This run uses the IHP SG13G2 PDK with a modified .lib file. The gates' delay, capacitance and power values were changed, so the results differ from those of the original IHP SG13G2. The other PDK files (.lef, .gds, wire RC) are unchanged.

[src/rtl/key_buffer_reader.sv]
// Drain side of the keypoint buffer: pops head entries, drops empty slots, hands kept keypoints to the matcher.
// Optional build macro KEY_DEPTH_FILTER_EN also drops entries that carry no depth (i_depth == 0).
module key_buffer_reader #(
    parameter int SIZE   = 10,
    parameter int MAX_KP = 10
) (
    input  logic         i_clk,
    input  logic         i_rst_n,
    input  logic         i_start,
    input  logic         i_buf_flag,
    input  logic [9:0]   i_coor_x,
    input  logic [9:0]   i_coor_y,
    input  logic [7:0]   i_score,
    input  logic [255:0] i_descriptor,
    input  logic [9:0]   i_depth,
    output logic         o_next,
    output logic         o_valid,
    input  logic         i_ready,
    output logic [9:0]   o_coor_x,
    output logic [9:0]   o_coor_y,
    output logic [7:0]   o_score,
    output logic [255:0] o_descriptor,
    output logic [9:0]   o_depth,
    output logic [9:0]   o_count,
    output logic         o_busy,
    output logic         o_done,
    output logic [1:0]   o_state
);

    // Handshake: a keypoint transfers on a clock edge where o_valid & i_ready; while o_valid is
    // high the o_* data never changes, and o_valid only drops after the transfer.

    localparam logic [9:0] SIZE_W   = 10'(SIZE);
    localparam logic [9:0] MAX_KP_W = 10'(MAX_KP);

    typedef enum logic [1:0] {
        S_IDLE = 2'd0,
        S_LOAD = 2'd1,
        S_OUT  = 2'd2,
        S_DONE = 2'd3
    } state_t;

    state_t       r_state;
    state_t       w_state_nxt;
    logic [9:0]   r_reads;
    logic [9:0]   r_count;
    logic         r_valid;
    logic [9:0]   r_coor_x;
    logic [9:0]   r_coor_y;
    logic [7:0]   r_score;
    logic [255:0] r_descriptor;
    logic [9:0]   r_depth;

    logic w_at_end;
    logic w_drop;
    logic w_next;
    logic w_capture;
    logic w_accept;
    logic w_last;

    assign w_at_end = !i_buf_flag || (r_reads == SIZE_W);

`ifdef KEY_DEPTH_FILTER_EN
    assign w_drop = (i_score == 8'd0) || (i_depth == 10'd0);
`else
    assign w_drop = (i_score == 8'd0);
`endif

    // Decided on the pre-increment count: this accept is the MAX_KP-th keypoint.
    assign w_last = ((r_count + 10'd1) == MAX_KP_W) || (r_reads == SIZE_W);

    always_comb begin
        w_state_nxt = r_state;
        w_next      = 1'b0;
        w_capture   = 1'b0;
        w_accept    = 1'b0;
        case (r_state)
            S_IDLE: begin
                if (i_start) begin
                    w_state_nxt = S_LOAD;
                end
            end
            S_LOAD: begin
                if (w_at_end) begin
                    w_state_nxt = S_DONE;
                end else begin
                    w_next = 1'b1;
                    if (!w_drop) begin
                        w_capture   = 1'b1;
                        w_state_nxt = S_OUT;
                    end
                end
            end
            S_OUT: begin
                if (i_ready) begin
                    w_accept    = 1'b1;
                    w_state_nxt = w_last ? S_DONE : S_LOAD;
                end
            end
            S_DONE: begin
                w_state_nxt = S_IDLE;
            end
            default: begin
                w_state_nxt = S_IDLE;
            end
        endcase
    end

    always_ff @(posedge i_clk or negedge i_rst_n) begin
        if (!i_rst_n) begin
            r_state <= S_IDLE;
        end else begin
            r_state <= w_state_nxt;
        end
    end

    always_ff @(posedge i_clk or negedge i_rst_n) begin
        if (!i_rst_n) begin
            r_reads <= 10'd0;
            r_count <= 10'd0;
        end else begin
            if ((r_state == S_IDLE) && i_start) begin
                r_reads <= 10'd0;
                r_count <= 10'd0;
            end
            if (w_next) begin
                r_reads <= r_reads + 10'd1;
            end
            if (w_accept) begin
                r_count <= r_count + 10'd1;
            end
        end
    end

    // The head is captured on the same edge it is popped, so OUT never waits on the buffer.
    always_ff @(posedge i_clk or negedge i_rst_n) begin
        if (!i_rst_n) begin
            r_valid      <= 1'b0;
            r_coor_x     <= 10'd0;
            r_coor_y     <= 10'd0;
            r_score      <= 8'd0;
            r_descriptor <= 256'd0;
            r_depth      <= 10'd0;
        end else begin
            if (w_capture) begin
                r_valid      <= 1'b1;
                r_coor_x     <= i_coor_x;
                r_coor_y     <= i_coor_y;
                r_score      <= i_score;
                r_descriptor <= i_descriptor;
                r_depth      <= i_depth;
            end else if (w_accept) begin
                r_valid <= 1'b0;
            end
        end
    end

    assign o_next       = w_next;
    assign o_valid      = r_valid;
    assign o_coor_x     = r_coor_x;
    assign o_coor_y     = r_coor_y;
    assign o_score      = r_score;
    assign o_descriptor = r_descriptor;
    assign o_depth      = r_depth;
    assign o_count      = r_count;
    assign o_busy       = (r_state != S_IDLE);
    assign o_done       = (r_state == S_DONE);
    assign o_state      = r_state;

endmodule

[config.mk]
export PLATFORM = ihp-sg13g2
export DESIGN_NAME = key_buffer_reader
export DESIGN_NICKNAME = d
export VERILOG_FILES = /design/src/rtl/key_buffer_reader.sv
export SDC_FILE = /design/constraint.sdc
export NUM_CORES = 1
export LEC_CHECK = 0
export BUFFER_PORTS_ARGS = -buffer_cell sg13g2_buf_1
export CORE_MARGIN = 20
export CORE_UTILIZATION = 48
export DETAILED_ROUTE_END_ITERATION = 7
export LIB_FILES = /design/modified/sg13g2_stdcell_typ_1p20V_25C.lib
export PLACE_DENSITY = 0.81
export SLEW_MARGIN = 40
export SYNTH_ARGS = -nofsm -noshare
export SYNTH_HDL_FRONTEND = slang
export SYNTH_SLANG_ARGS = --single-unit
export TNS_END_PERCENT = 20
[constraint.sdc]
create_clock -name i_clk -period 2.7 [get_ports i_clk]
set_input_delay 0.135 -clock i_clk [delete_from_list [all_inputs] [get_ports i_clk]]
set_output_delay 0.135 -clock i_clk [all_outputs]
set_load 0.01 [all_outputs]
[ihp-sg13g2_excerpts/config.mk]
# Excerpt of ihp-sg13g2/config.mk
# A value set with ?= is a default, which the design's own settings replace.
export DONT_USE_CELLS += \
sg13g2_lgcp_1 \
sg13g2_sighold \
sg13g2_slgcp_1 \
sg13g2_dfrbp_2
export CORE_MARGIN ?= 17.5
export PLACE_DENSITY ?= 0.65
export MIN_ROUTING_LAYER    ?= Metal2
export MAX_ROUTING_LAYER    ?= Metal5
[ihp-sg13g2_excerpts/tech.lef]
# Excerpt of ihp-sg13g2/lef/sg13g2_tech.lef
LAYER Metal2
  TYPE ROUTING ;
  DIRECTION VERTICAL ;
  PITCH 0.48 ;
  WIDTH 0.20 ;
END Metal2
LAYER Metal3
  TYPE ROUTING ;
  DIRECTION HORIZONTAL ;
  PITCH 0.42 ;
  WIDTH 0.20 ;
END Metal3
LAYER Metal4
  TYPE ROUTING ;
  DIRECTION VERTICAL ;
  PITCH 0.48 ;
  WIDTH 0.20 ;
END Metal4
LAYER Metal5
  TYPE ROUTING ;
  DIRECTION HORIZONTAL ;
  PITCH 0.42 ;
  WIDTH 0.20 ;
END Metal5
# Excerpt of ihp-sg13g2/lef/sg13g2_stdcell.lef
SITE CoreSite
  CLASS CORE ;
  SIZE 0.48 BY 3.78 ;
END CoreSite
[ihp-sg13g2_excerpts/setRC.tcl]
# Excerpt of ihp-sg13g2/setRC.tcl
# Resistance in kohm and capacitance in pF, per um of wire. Final timing uses extracted values instead.
set_layer_rc -layer Metal2 -resistance 2.53519E-03 -capacitance 1.69121E-04
set_layer_rc -layer Metal3 -resistance 1.54329E-03 -capacitance 1.82832E-04
set_layer_rc -layer Metal4 -resistance 6.31424E-04 -capacitance 1.66454E-04
set_layer_rc -layer Metal5 -resistance 6.84051E-04 -capacitance 8.57431E-05
set_wire_rc -signal -resistance 2.07259E-03 -capacitance 1.73072E-04
set_wire_rc -clock -resistance 2.48603E-03 -capacitance 1.44812E-04
[ihp-sg13g2_excerpts/modified/cells.lib]
/* Modified .lib (not the original IHP SG13G2 values) */
/* Excerpt of the modified library that the flow read. Cells: for some kinds of gate, the type with
   the most instances after synthesis of run 1. It also covers part of the worst setup path after
   layout of run 1. Delay tables are given for some arcs of that path, cut to the rows and columns
   near its slews and loads. Where several tables fit an arc's edges, the slowest sets its delay;
   tables that set no delay on this path are left out. The other tables are samples, cut to their
   first index points. Everything else is left out. */
/* /design/modified/sg13g2_stdcell_typ_1p20V_25C.lib (modified) */
library (sg13g2_stdcell_typ_1p20V_25C) {
  delay_model : table_lookup;
  capacitive_load_unit (1,pf);
  leakage_power_unit : "1pW";
  time_unit : "1ns";
  voltage_unit : "1V";
  nom_voltage : 1.2;
  power_lut_template (POWER_7x7ds1) {
    variable_1 : input_transition_time;
    variable_2 : total_output_net_capacitance;
  }
  lu_table_template (TIMING_DELAY_7x7ds1) {
    variable_1 : input_net_transition;
    variable_2 : total_output_net_capacitance;
  }
  power_lut_template (passive_POWER_7x1ds1) {
    variable_1 : input_transition_time;
  }
  cell (sg13g2_a21oi_1) {
    area : 9.072;
    cell_leakage_power : 108.753;
    pin (Y) {
      direction : "output";
      function : "!((A1*A2)+B1)";
      timing () {
        related_pin : "A1";
        timing_sense : negative_unate;
        timing_type : combinational;
        cell_rise (TIMING_DELAY_7x7ds1) {
          index_1 ("0.0186, 0.0966");
          index_2 ("0.001, 0.0234, 0.039");
          values ( \
            "0.050663, 0.192999, 0.290235", \
            "0.0784596, 0.228055, 0.325749" \
          );
        }
      }
    }
    pin (A1) {
      direction : "input";
      capacitance : 0.00277281;
      rise_capacitance : 0.00274705;
      fall_capacitance : 0.00279857;
    }
    pin (A2) {
      direction : "input";
      capacitance : 0.00280553;
      rise_capacitance : 0.00284815;
      fall_capacitance : 0.00276291;
    }
    pin (B1) {
      direction : "input";
      capacitance : 0.00264803;
      rise_capacitance : 0.0027129;
      fall_capacitance : 0.00258317;
    }
  }
  cell (sg13g2_and2_1) {
    area : 9.072;
    cell_leakage_power : 130.73;
    pin (X) {
      direction : "output";
      function : "(A*B)";
      timing () {
        related_pin : "A";
        timing_sense : positive_unate;
        timing_type : combinational;
        cell_rise (TIMING_DELAY_7x7ds1) {
          index_1 ("0.0186, 0.0966, 0.174");
          index_2 ("0.001, 0.0234, 0.039");
          values ( \
            "0.0994462, 0.202623, 0.268178", \
            "0.147731, 0.252368, 0.317808", \
            "0.179416, 0.285293, 0.351072" \
          );
        }
      }
    }
    pin (A) {
      direction : "input";
      capacitance : 0.00256799;
      rise_capacitance : 0.00256981;
      fall_capacitance : 0.00256615;
    }
    pin (B) {
      direction : "input";
      capacitance : 0.00256148;
      rise_capacitance : 0.00261539;
      fall_capacitance : 0.00250757;
    }
  }
  cell (sg13g2_buf_16) {
    area : 45.36;
    cell_leakage_power : 886.65;
    pin (X) {
      direction : "output";
      function : "A";
      internal_power () {
        related_pin : "A";
        rise_power (POWER_7x7ds1) {
          index_1 ("0.0186, 0.0966, 0.174");
          index_2 ("0.001, 0.3744");
          values ( \
            "0.0615279, 0.0684703", \
            "0.0605604, 0.065379", \
            "0.061546, 0.064323" \
          );
        }
      }
    }
    pin (A) {
      direction : "input";
      capacitance : 0.0143219;
      rise_capacitance : 0.0145621;
      fall_capacitance : 0.0140818;
    }
  }
  cell (sg13g2_buf_2) {
    area : 9.072;
    pin (X) {
      direction : "output";
      function : "A";
      timing () {
        related_pin : "A";
        timing_sense : positive_unate;
        timing_type : combinational;
        cell_rise (TIMING_DELAY_7x7ds1) {
          index_1 ("0.0186, 0.0966, 0.174");
          index_2 ("0.001, 0.0468, 0.078");
          values ( \
            "0.0891486, 0.200661, 0.270248", \
            "0.148678, 0.26191, 0.33142", \
            "0.187195, 0.302782, 0.372399" \
          );
        }
      }
    }
    pin (A) {
      direction : "input";
      capacitance : 0.00220018;
      rise_capacitance : 0.00223692;
      fall_capacitance : 0.00216344;
    }
  }
  cell (sg13g2_buf_4) {
    area : 14.5152;
    pin (X) {
      direction : "output";
      function : "A";
      timing () {
        related_pin : "A";
        timing_sense : positive_unate;
        timing_type : combinational;
        cell_rise (TIMING_DELAY_7x7ds1) {
          index_1 ("0.174, 0.3294");
          index_2 ("0.001, 0.0936");
          values ( \
            "0.22589, 0.351921", \
            "0.295765, 0.430329" \
          );
        }
      }
    }
    pin (A) {
      direction : "input";
      capacitance : 0.00310981;
      rise_capacitance : 0.00324173;
      fall_capacitance : 0.00297789;
    }
  }
  cell (sg13g2_dfrbpq_1) {
    area : 48.9888;
    cell_leakage_power : 413.518;
    pin (Q) {
      direction : "output";
      function : "IQ";
      timing () {
        related_pin : "CLK";
        timing_sense : non_unate;
        timing_type : rising_edge;
        cell_fall (TIMING_DELAY_7x7ds1) {
          index_1 ("0.0186, 0.0966, 0.174");
          index_2 ("0.001, 0.0234");
          values ( \
            "0.217542, 0.294856", \
            "0.270571, 0.348063", \
            "0.30622, 0.383671" \
          );
        }
      }
    }
    pin (CLK) {
      direction : "input";
      capacitance : 0.00216035;
      rise_capacitance : 0.00231609;
      fall_capacitance : 0.00197865;
      internal_power () {
        rise_power (passive_POWER_7x1ds1) {
          index_1 ("0.0186, 0.0966, 0.174");
          values ( \
            "0.0101631, 0.00980766, 0.00983195" \
          );
        }
      }
    }
    pin (D) {
      direction : "input";
      capacitance : 0.0011073;
      rise_capacitance : 0.00109943;
      fall_capacitance : 0.00111518;
    }
    pin (RESET_B) {
      direction : "input";
      capacitance : 0.00396759;
      rise_capacitance : 0.00397534;
      fall_capacitance : 0.00396114;
    }
    ff (IQ,IQN) {
      clear : "RESET_B'";
      clocked_on : "CLK";
      next_state : "D";
    }
  }
  cell (sg13g2_inv_1) {
    area : 5.4432;
    cell_leakage_power : 53.5527;
    pin (Y) {
      direction : "output";
      function : "!(A)";
    }
    pin (A) {
      direction : "input";
      capacitance : 0.00243733;
      rise_capacitance : 0.00248132;
      fall_capacitance : 0.00239335;
    }
  }
  cell (sg13g2_inv_8) {
    area : 18.144;
    pin (Y) {
      direction : "output";
      function : "!(A)";
      timing () {
        related_pin : "A";
        timing_sense : negative_unate;
        timing_type : combinational;
        cell_fall (TIMING_DELAY_7x7ds1) {
          index_1 ("0.0186, 0.0966, 0.174");
          index_2 ("0.001, 0.1872");
          values ( \
            "0.0200807, 0.0911161", \
            "0.0391668, 0.148536", \
            "0.0487868, 0.191308" \
          );
        }
      }
    }
    pin (A) {
      direction : "input";
      capacitance : 0.0190831;
      rise_capacitance : 0.0194243;
      fall_capacitance : 0.0187419;
    }
  }
  cell (sg13g2_mux2_1) {
    area : 18.144;
    cell_leakage_power : 192.144;
    pin (X) {
      direction : "output";
      function : "(!S*A0)+(S*A1)";
      timing () {
        related_pin : "S";
        timing_sense : negative_unate;
        timing_type : combinational;
        when : "(A0 * !A1)";
        cell_fall (TIMING_DELAY_7x7ds1) {
          index_1 ("0.174, 0.3294");
          index_2 ("0.001, 0.0234");
          values ( \
            "0.258976, 0.347265", \
            "0.299868, 0.388282" \
          );
        }
      }
      internal_power () {
        related_pin : "S";
        rise_power (POWER_7x7ds1) {
          index_1 ("0.0186, 0.0966");
          index_2 ("0.001, 0.0234, 0.039");
          values ( \
            "0.0084414, 0.00879535, 0.00882093", \
            "0.00835645, 0.00869246, 0.00874677" \
          );
        }
      }
    }
    pin (A0) {
      direction : "input";
      capacitance : 0.00314202;
      rise_capacitance : 0.00319;
      fall_capacitance : 0.00309403;
    }
    pin (A1) {
      direction : "input";
      capacitance : 0.00325961;
      rise_capacitance : 0.0033074;
      fall_capacitance : 0.00321182;
    }
    pin (S) {
      direction : "input";
      capacitance : 0.00570685;
      rise_capacitance : 0.00575915;
      fall_capacitance : 0.00565455;
    }
  }
  cell (sg13g2_nand2_1) {
    area : 7.2576;
    cell_leakage_power : 68.2463;
    pin (Y) {
      direction : "output";
      function : "!(A*B)";
    }
    pin (A) {
      direction : "input";
      capacitance : 0.00253962;
      rise_capacitance : 0.00257632;
      fall_capacitance : 0.00250291;
    }
    pin (B) {
      direction : "input";
      capacitance : 0.00262075;
      rise_capacitance : 0.00272451;
      fall_capacitance : 0.00251698;
    }
  }
  cell (sg13g2_nand2_2) {
    area : 10.8864;
    pin (Y) {
      direction : "output";
      function : "!(A*B)";
      timing () {
        related_pin : "B";
        timing_sense : negative_unate;
        timing_type : combinational;
        cell_rise (TIMING_DELAY_7x7ds1) {
          index_1 ("0.174, 0.3294, 0.6408");
          index_2 ("0.001, 0.0468");
          values ( \
            "0.102203, 0.280637", \
            "0.129692, 0.371258", \
            "0.162151, 0.503019" \
          );
        }
      }
    }
    pin (A) {
      direction : "input";
      capacitance : 0.00492063;
      rise_capacitance : 0.00500211;
      fall_capacitance : 0.00483915;
    }
    pin (B) {
      direction : "input";
      capacitance : 0.00502755;
      rise_capacitance : 0.00523803;
      fall_capacitance : 0.00481708;
    }
  }
  cell (sg13g2_nor2_1) {
    area : 7.2576;
    cell_leakage_power : 50.5833;
    pin (Y) {
      direction : "output";
      function : "!(A+B)";
    }
    pin (A) {
      direction : "input";
      capacitance : 0.00237173;
      rise_capacitance : 0.0023495;
      fall_capacitance : 0.00239396;
    }
    pin (B) {
      direction : "input";
      capacitance : 0.00227687;
      rise_capacitance : 0.00233436;
      fall_capacitance : 0.00221937;
    }
  }
  cell (sg13g2_nor4_2) {
    area : 21.7728;
    pin (Y) {
      direction : "output";
      function : "!(A+B+C+D)";
      timing () {
        related_pin : "A";
        timing_sense : negative_unate;
        timing_type : combinational;
        cell_rise (TIMING_DELAY_7x7ds1) {
          index_1 ("0.0186, 0.0966, 0.174");
          index_2 ("0.001, 0.0468, 0.078");
          values ( \
            "0.104532, 0.362947, 0.536264", \
            "0.12846, 0.387393, 0.561332", \
            "0.144115, 0.405755, 0.579892" \
          );
        }
      }
    }
    pin (A) {
      direction : "input";
      capacitance : 0.00449193;
      rise_capacitance : 0.00444003;
      fall_capacitance : 0.00454381;
    }
    pin (B) {
      direction : "input";
      capacitance : 0.00445938;
      rise_capacitance : 0.00444585;
      fall_capacitance : 0.00447291;
    }
    pin (C) {
      direction : "input";
      capacitance : 0.00442421;
      rise_capacitance : 0.00444612;
      fall_capacitance : 0.0044023;
    }
    pin (D) {
      direction : "input";
      capacitance : 0.0043165;
      rise_capacitance : 0.00446057;
      fall_capacitance : 0.00417242;
    }
  }
  cell (sg13g2_o21ai_1) {
    area : 9.072;
    cell_leakage_power : 79.7832;
    pin (Y) {
      direction : "output";
      function : "!((A1+A2)*B1)";
      timing () {
        related_pin : "A1";
        timing_sense : negative_unate;
        timing_type : combinational;
        cell_rise (TIMING_DELAY_7x7ds1) {
          index_1 ("0.0186, 0.0966");
          index_2 ("0.001, 0.0234");
          values ( \
            "0.098257, 0.328732", \
            "0.140162, 0.376367" \
          );
        }
      }
    }
    pin (A1) {
      direction : "input";
      capacitance : 0.00316926;
      rise_capacitance : 0.00325633;
      fall_capacitance : 0.00308218;
    }
    pin (A2) {
      direction : "input";
      capacitance : 0.00314016;
      rise_capacitance : 0.00331589;
      fall_capacitance : 0.00296444;
    }
    pin (B1) {
      direction : "input";
      capacitance : 0.00301705;
      rise_capacitance : 0.00310164;
      fall_capacitance : 0.00293246;
    }
  }
  cell (sg13g2_or2_1) {
    area : 9.072;
    cell_leakage_power : 90.767;
    pin (X) {
      direction : "output";
      function : "(A+B)";
      timing () {
        related_pin : "A";
        timing_sense : positive_unate;
        timing_type : combinational;
        cell_rise (TIMING_DELAY_7x7ds1) {
          index_1 ("0.0186, 0.0966, 0.174");
          index_2 ("0.001, 0.0234, 0.039");
          values ( \
            "0.054112, 0.117447, 0.159143", \
            "0.0897892, 0.153627, 0.195373", \
            "0.112797, 0.177469, 0.219177" \
          );
        }
      }
    }
    pin (A) {
      direction : "input";
      capacitance : 0.00195031;
      rise_capacitance : 0.00194285;
      fall_capacitance : 0.00195777;
    }
    pin (B) {
      direction : "input";
      capacitance : 0.00181472;
      rise_capacitance : 0.00185568;
      fall_capacitance : 0.00177376;
    }
  }
  cell (sg13g2_xor2_1) {
    area : 14.5152;
    cell_leakage_power : 182.969;
    pin (X) {
      direction : "output";
      function : "(A^B)";
      timing () {
        related_pin : "A";
        timing_sense : non_unate;
        timing_type : combinational;
        cell_rise (TIMING_DELAY_7x7ds1) {
          index_1 ("0.0186, 0.0966");
          index_2 ("0.001, 0.0234");
          values ( \
            "0.0798676, 0.259307", \
            "0.118782, 0.304323" \
          );
        }
      }
    }
    pin (A) {
      direction : "input";
      capacitance : 0.00482603;
      rise_capacitance : 0.00488347;
      fall_capacitance : 0.00476858;
    }
    pin (B) {
      direction : "input";
      capacitance : 0.00431391;
      rise_capacitance : 0.00438209;
      fall_capacitance : 0.00424574;
    }
  }
}
Results with the modified .lib:
Word-level counts from Yosys, hierarchy flattened
Cells that the tools add are included.
- bits of input ports: 299
- register bits: 317
- word-level logic and storage cells: 48
- output and inout port bits: 310
- equality and inequality tests: 8
- $add $sub $neg: 2
- reductions and logical operators: 11
- muxes and demuxes: 18
- operators with widths (cell ; number):
    $mux 10 ; 3
    $add 10x1->10 const B ; 2
    $eq 10x4->1 const B ; 2
    $mux 2 ; 5
    $mux 1 ; 9
    $logic_not 8->1 ; 1
    $pmux 2 s4 ; 1
    $reduce_bool 2->1 ; 4
    $eq 2x2->1 const B ; 2
    $ne 2x2->1 const B ; 2
    $ne 3x3->1 const B ; 1
    $reduce_and 3->1 ; 1
    $eq 2x1->1 const B ; 1
    $logic_not 2->1 ; 1
    $logic_or 1x1->1 ; 2
    $logic_and 1x1->1 ; 1
    $logic_not 1->1 ; 1

Depth between registers and ports, before layout
Gate-level depths: netlist of run 1.
- word-level depth: 6
- depth in mapped cells: 11
- gate-level depth less buffers: 6

Least setup slack after synthesis of run 1
OpenSTA, ideal clock, no wires.
- kind: register to register
- start: register r_reads[5]
- end: register r_coor_x[0] (netlist: o_coor_x[0])
- arrival time: 1.817 ns
- path slack: 0.706 ns
- stages on the path, launching flop included: 12
- data required time: 2.523 ns
- setup time: 0.177 ns
- clock period less this slack: 1.994 ns
- path buffers: 5
- cells stage by stage: dfrbpq_1 buf_8 nor4_2 nand4_1 buf_4 nand2_2 inv_8 nand2_2 buf_8 buf_16 buf_16 mux2_1
- longest elaborated chain between the ends: 4
- RTL lines (element ; RTL line ; text):
    from (decl) ; 45 ; logic [9:0] r_reads;
    from (signal assigned) ; 127 ; r_reads <= r_reads + 10'd1;
    $eq 10x4->1 ; 61 ; assign w_at_end = !i_buf_flag || (r_reads == SIZE_W);
    $logic_or 1x1->1 ; 61 ;
    $mux 1 ; 84 ; if (w_at_end) begin
    $mux 1 ; 77 ; case (r_state)
    to (signal assigned) ; 147 ; r_coor_x <= i_coor_x;
    to (decl) ; 48 ; logic [9:0] r_coor_x;
Every way passes these cells.
A chain may end at the register's enable or synchronous reset.

Final worst setup path of run 1
- start: register r_reads[7]
- end: register r_descriptor[139] (netlist: o_descriptor[139])
- longest elaborated chain between the ends: 4
- RTL lines (element ; RTL line ; text):
    $eq 10x4->1 ; 61 ;
    $logic_or 1x1->1 ; 61 ;
    $mux 1 ; 84 ;
    $mux 1 ; 77 ;
    to (signal assigned) ; 150 ; r_descriptor <= i_descriptor;
    to (decl) ; 51 ; logic [255:0] r_descriptor;
Every way passes these cells.

The excerpt's cells in the synthesized netlist of run 1
- cells by type (cell ; number ; area (sq um)):
    dfrbpq_1 ; 317 ; 15529.4
    mux2_1 ; 295 ; 5352.5
    buf_16 ; 33 ; 1496.9
    o21ai_1 ; 24 ; 217.7
    a21oi_1 ; 12 ; 108.9
    nand2_1 ; 10 ; 72.6
    and2_1 ; 9 ; 81.6
    nor2_1 ; 7 ; 50.8
    inv_1 ; 7 ; 38.1
    buf_4 ; 3 ; 43.5
    nand2_2 ; 3 ; 32.7
    xor2_1 ; 2 ; 29.0
    buf_2 ; 2 ; 18.1
    or2_1 ; 2 ; 18.1
    nor4_2 ; 1 ; 21.8
    inv_8 ; 1 ; 18.1
    types not in the excerpt (15) ; 62 ; 687.6
    all cells ; 790 ; 23817.6

Worst setup path after layout of run 1, arc by arc
Loads are pin plus wire capacitance. Wire resistance can move a delay away from a plain table lookup.
- kind: register to register
- clock arrival at the launching flip-flop: 0.4998 ns
- arc by arc (cell ; arc ; edge in and out ; wire delay to the input (ns) ; input transition (ns) ; load capacitance (pF) ; arc delay (ns) ; arrival at the output (ns)):
    dfrbpq_1 ; CLK -> Q ; rise -> fall ; 0.0000 ; 0.0409 ; 0.0222 ; 0.3056 ; 0.8054
    nor4_2 ; A -> Y ; fall -> rise ; 0.0003 ; 0.1066 ; 0.0078 ; 0.1690 ; 0.9748
    nand4_1 ; B -> Y ; rise -> fall ; 0.0001 ; 0.1246 ; 0.0085 ; 0.2788 ; 1.2537
    nand2_2 ; B -> Y ; fall -> rise ; 0.0001 ; 0.2224 ; 0.0232 ; 0.2067 ; 1.4605
    inv_8 ; A -> Y ; rise -> fall ; 0.0001 ; 0.1566 ; 0.0276 ; 0.0659 ; 1.5265
    nand2_2 ; A -> Y ; fall -> rise ; 0.0001 ; 0.0464 ; 0.0595 ; 0.1991 ; 1.7258
    buf_4 ; A -> X ; rise -> rise ; 0.0024 ; 0.2437 ; 0.0493 ; 0.3245 ; 2.0527
    buf_2 ; A -> X ; rise -> rise ; 0.0006 ; 0.1122 ; 0.0335 ; 0.2369 ; 2.2902
    buf_2 ; A -> X ; rise -> rise ; 0.0001 ; 0.1253 ; 0.0594 ; 0.3042 ; 2.5945
    mux2_1 ; S -> X ; rise -> fall ; 0.0016 ; 0.2034 ; 0.0097 ; 0.3010 ; 2.8971
- arrival time: 2.8972 ns
- data required time: 3.0249 ns
- path slack: 0.1277 ns

Results with the modified .lib:
==> results.md, run 1 <==
- Outcome: finished, final reports clean
- Drt pass-1 iters: 5
- Post-route clock period utilization: 95.3%
- Peak Freq: 0.389 GHz
- Most frequent cells in the layout: buf_1 (706), dfrbpq_1 (317), mux2_1 (295), dlygate4sd3_1 (294), buf_16 (40)
- Minimum clock period: 2570 ps
- Vias in the first global route: around 12,000
- Total CTS buffers: 49
- Sink Count: 317
- Netlist cell types: 31
- Final setup TNS: 0 ps
- WL Metal2: 42,300 um
- Layout area overhead: 44.3%
- Xor/xnor share of the synthesized area: less than 1%
- RD Place Congestion: 0.648
- Hold Vio Cnt, Final: 0
- Post-Syn Area: 23,800 um2
- Fillers: 1,769
- Core Area: 48,700 um2
- Max-fanout violation count: 0
- Hold Path Class: in -> reg
- Initial drt markers: 827
- Final hold slack: 55.5 ps
- Largest family of logic cells by synthesized area: multiplexers
- Max-Cap Viols: 0
- CTS tree: done
- Cells after Synth: between 700 and 800
- Worst Tran Pin Value: 466 ps
- Chip width: 263 um
- Slew HR: between 80% and 90%
- Die Ht: 263 um
- Core Rows: 58
- CTS H-tree lvls: 3
- Ys flop type: dfrbpq_1
- Via-to-Cell Ratio: 6.31
- Ports: 609
- Crit-path max FO: 7
- Final count of negative-setup-slack endpoints: 0
- Post-synthesis simple-gate area fraction: 2.93%
- Crit. End Element: register
- Startpoint types: register
- GRT Total Usage: 14.2%
- Commonest non-fill, non-tap cell in the layout: buf_1
- Share of post-route cells with drive strength above 1: under 10%
- Clk slew on worst S/H paths: 40 ps
- CP Data Required Time: 3020 ps
- Routed vias: 11,500
- Average wire per standard cell: approximately 42 um
- Pins Over Slew Limit: 0
- Die area: approximately 70,000 um2
- Worst VDD drop: 11,700 uV
- CTS root buf: buf_8
- Compound-cell area share of the yosys netlist: 1.74%
- Worst skew pair latency: 510 ps
- Register area share after synthesis: between 60 and 70%
- Initial antenna violation count: 0
- Final nets: 2,119
- FF+latch count, synth: 317
- Pwr per Cell Area: between 500 and 600 nW/um2
- DR WL Metal4: 4970 um
- CP arrival: between 2000 and 3000 ps
- Well Taps: 0
- IO buf count: between 600 and 700
- Total wire length: slightly below 80,000 um
- Clock Tree Buf Depth: 3
- Starting Density: 48.9%
- Leak: 860 nW
- Metal3 wire length: around 30,000 um
- Post-CTS setup buffers: 0
- DPL Wire Length: about 48,000 um
- Clock Skew: 15.4 ps
- RSZ-0062 raised after global routing: true
- First-pass GRT wire length: 108,000 um
- Gr ovfl total: 0
- Antenna viol nets, final: 0
- Synth warn: 1
- CP Class: reg -> reg
- Syn nets: about 1,100
- Fraction of synthesized area in multiplexers: 22.5%
- DRC Markers: 0
- Largest net degree at the start of global routing: 9
- Avg Cell Area, Syn: roughly 30 um2
- N_diodes: 0
-- power by group --
part           switching [W]  internal [W]  total, W
Combinational        0.00251       0.00231   0.00481
Sequential           0.00101       0.00866   0.00967
Clock                0.00121       0.00202   0.00323
Total                0.00473        0.0130    0.0177
-- cells by family (layout without fill, tap and decap cells) --
logic type             after synthesis  in the layout
AO/OA/AOI/OAI                       43             43
XOR/XNOR                             3              3
buffers and inverters               60           1089
multiplexers                       295            295
flip-flops                         317            317
AND/OR/NAND/NOR                     72             72
-- per-stage QoR --
stage               instances  util [%]  setup WS [ps]  total power, W  area, um2
finish                   1819      70.5            128          0.0177      34400
global route             1819      70.5          -65.1          0.0183      34400
CTS                      1819      70.4            147          0.0171      34300
detailed placement       1475      56.4            159          0.0138      27500
global placement         1475      56.4            195          0.0137      27500
floorplan                 790         -            706          0.0122      23800
-- path summary, 6_finish.rpt --
| check | from | end | slack [ps] | cells after the start |
|---|---|---|---|---|
| max in group asynchronous | i_rst_n | o_descriptor[229] | 1290 | 4 |
| min | i_descriptor[48] | o_descriptor[48] | 60 | 2 |
| min in group asynchronous | i_rst_n | o_descriptor[59] | 310 | 2 |
| max | r_reads[7] | o_descriptor[139] | 130 | 9 |
| min reg2reg | o_score[1] | o_score[1] | 420 | 1 |
| max reg2reg | r_reads[7] | o_descriptor[139] | 130 | 9 |
-- flip-flops by register name, indices dropped and copies added (netlist names) --
| signal | cells |
|---|---|
| r_reads | 10 |
| o_coor_y | 10 |
| o_valid | 1 |
| o_coor_x | 10 |
| o_descriptor | 256 |
| o_state | 2 |
| o_count | 10 |
| o_depth | 10 |
| o_score | 8 |
-- Yosys cell counts, drive strengths merged, types with 7 or more instances --
master	instances	area, um2
nand2	13	105
inv	8	56.2
nand2b	9	81.6
dfrbpq	317	15500
buf	52	1730
a21oi	12	109
nand3	7	63.5
o21ai	24	218
nor2	8	61.7
and2	9	81.6
mux2	295	5350
-- repair_timing --
action	in CTS	in global routing
setup endpoints to repair	0	143
hold buffers	294	0
endpoints found under the hold margin	294	0
gates resized for setup	0	18
-- layout make-up --
class / count / area [um2] / area share, %
repair buffers: 1031 / 10200 / 29.7
inverters: 8 / 56.2 / 0.164
multi-input cells: 413 / 6510 / 18.9
flip-flops and latches: 317 / 15500 / 45.2
clock buffers: 50 / 2050 / 5.97
-- critical path, cell delays in order, from the launching register on --
cell      delay (ps)
dfrbpq_1         310
nor4_2           170
nand4_1          280
nand2_2          210
inv_8             70
nand2_2          200
buf_4            320
buf_2            240
buf_2            300
mux2_1           300
-- per-layer routing --
layer	GRT usage (%)	share of wire (%)
Metal2	37.9	55
Metal3	18.9	38
Metal4	2.13	6.4
Metal5	0.0200	0.17
No activity file was read; power rests on OpenSTA's default activity.
==> run 2, diff against run 1 <==
--- a/config.mk
+++ b/config.mk
@@ -6,11 +6,11 @@
 export NUM_CORES = 1
 export LEC_CHECK = 0
 export BUFFER_PORTS_ARGS = -buffer_cell sg13g2_buf_1
+export CORE_ASPECT_RATIO = 1.5
 export CORE_MARGIN = 20
-export CORE_UTILIZATION = 48
+export CORE_UTILIZATION = 35
 export DETAILED_ROUTE_END_ITERATION = 7
 export LIB_FILES = /design/modified/sg13g2_stdcell_typ_1p20V_25C.lib
-export PLACE_DENSITY = 0.81
 export SLEW_MARGIN = 40
 export SYNTH_ARGS = -nofsm -noshare
 export SYNTH_HDL_FRONTEND = slang
Results with the modified .lib:
==> results.md, run 2 (synthesis results as in run 1) <==
- Drt pass-1 iters: 4 (-1)
- Initial drt markers: 489 (-41%)
- Crit-path max FO: 8 (+1)
- Sink Count: 317 (unchanged)
- Hold Path Class: in -> reg
- Vias in the first global route: 11,400 (-3.3%)
- Most frequent cells in the layout: buf_1 (694), dfrbpq_1 (317), mux2_1 (295), dlygate4sd3_1 (294), buf_16 (49)
- Leak: 1560 nW (+81%)
- CP Class: reg -> reg
- Worst R2R Path Depth: 9 (unchanged)
- Share of post-route cells with drive strength above 1: 5.49% (+0.71 points)
- Max-fanout violation count: 0 (unchanged)
- Crit. End Element: register
- FF+latch area: 15,500 um2 (unchanged)
- Worst Tran Pin Value: 650 ps (+184 ps)
- CP arrival: 2780 ps (-120 ps)
- Largest net degree at the start of global routing: 9 (unchanged)
- CP Data Required Time: 2960 ps (-60 ps)
- Total CTS buffers: 49 (unchanged)
- RSZ-0062 raised after global routing: true
- Routed vias: 10,400 (-9.3%)
- Layout area overhead: 45.4%
- Final nets: 2,120 (+0.047%)
- Clk slew on worst S/H paths: 40 ps (about the same)
- Core Rows: 83 (+43%)
- Pwr per Cell Area: 507 nW/um2 (-1.6%)
- Max-Cap Viols: 0 (unchanged)
- RD Place Congestion: 0.683 (+5.4%)
- Multi-input logic area: 6510 um2 (unchanged)
- Outcome: finished, final reports clean
- Gr ovfl total: 0 (unchanged)
- Initial antenna violation count: 0 (unchanged)
- Die Ht: 359 um (+37%)
- Pre-CTS setup slack: 65.3 ps (-93.3 ps)
- Commonest non-fill, non-tap cell in the layout: buf_1
- PnR worst setup slack: 187 ps (+59.3 ps)
- Final count of negative-setup-slack endpoints: 0 (unchanged)
- CTS tree: done
- Startpoint types: register
- N_diodes: 0 (unchanged)
- Fillers: 3,264 (+85%)
- First-pass GRT wire length: 96,100 um (-11%)
- Core Area: 66,700 um2 (+37%)
- Min-Delay Path Depth: 4 (+2)
- Post-route clock period utilization: 93.1% (-2.2 points)
- DPL Wire Length: 47,800 um (+0.13%)
- Worst skew pair latency: 450 ps (-60 ps)
- Minimum clock period: 2510 ps (-59.3 ps)
- Slew HR: 74.1% (-7.3 points)
- Die area: 91,000 um2 (+32%)
- Max FFs per register: 256 (unchanged)
- Well Taps: 0 (unchanged)
- Total wire length: 66,900 um (-13%)
- Final Power: 0.0176 W (-0.87%)
- Via-to-Cell Ratio: 5.72 (-9.4%)
- Antenna viol nets, final: 0 (unchanged)
- GRT Total Usage: 9.50% (-4.7 points)
- Pins Over Slew Limit: 0 (unchanged)
- DRC Markers: 0 (unchanged)
- CTS H-tree lvls: 3 (unchanged)
- Ports: 609 (unchanged)
- Peak Freq: 0.398 GHz (+2.4%)
- Chip width: 253 um (-3.7%)
- Hold Vio Cnt, Final: 0 (unchanged)
- CTS root buf: buf_16
- IO buf count: 608 (unchanged)
- Starting Density: 35.7% (-13 points)
- Average wire per standard cell: 36.7 um (-13%)
- Clock Skew: 12.6 ps (-2.80 ps)
- Worst VDD drop: 4610 uV (-61%)
- Clock Tree Buf Depth: 3 (unchanged)
run 2: cell type report:
class,instances,area share [%]
repair buffers,1032,29.7
inverters,8,0.162
flip-flops and latches,317,44.8
multi-input cells,413,18.8
clock buffers,50,6.49
run 2: worst paths after layout:
path                             from                 to  slack [ps]
min in group asynchronous     i_rst_n   o_descriptor[76]         760
hold / removal                i_ready         o_state[1]         150
max in group asynchronous     i_rst_n  o_descriptor[181]        1100
setup reg to reg           r_reads[6]  o_descriptor[201]         190
setup / recovery           r_reads[6]  o_descriptor[201]         190
hold reg to reg            o_score[1]         o_score[1]         410
run 2: metrics by stage:
stage               area (um2)  hold WS, ps  TNS, ps  cells  util, %
floorplan                23800          272        0    790        -
global placement         27500          397        0   1476     41.2
detailed placement       27500          395        0   1476     41.2
CTS                      34600         86.4        0   1820     51.8
global route             34600         78.8    -24.3   1820     51.9
finish                   34600          149        0   1820     51.9
run 2: timing repair:
item,in CTS,in global routing
resized for setup,0,20
hold endpoints to repair,294,0
endpoints found under the setup margin,0,108
hold buffers,294,0
setup buffers,0,0
run 2: routing by layer:
layer,global-route usage [%],routed length [um],vias up
Metal4,0.401,1830,0
Metal5,0,0,-
Metal2,23.6,34400,5060
Metal1,-,-,5125
Metal3,15.0,30600,230
run 2: worst max-delay path, cell delays in order, from the launching register on:
cell and delay, ps:
dfrbpq_1 280, nor4_2 170, nand4_1 290, nand2_2 210, inv_8 70, nand2_2 170
buf_4 310, buf_2 240, buf_2 300, mux2_1 290
run 2: power breakdown:
part	internal [W]	switching, W	total (W)
sequential	0.00867	0.000852	0.00952
combinational	0.00232	0.00233	0.00465
clock	0.00223	0.00116	0.00339
total	0.0132	0.00434	0.0176
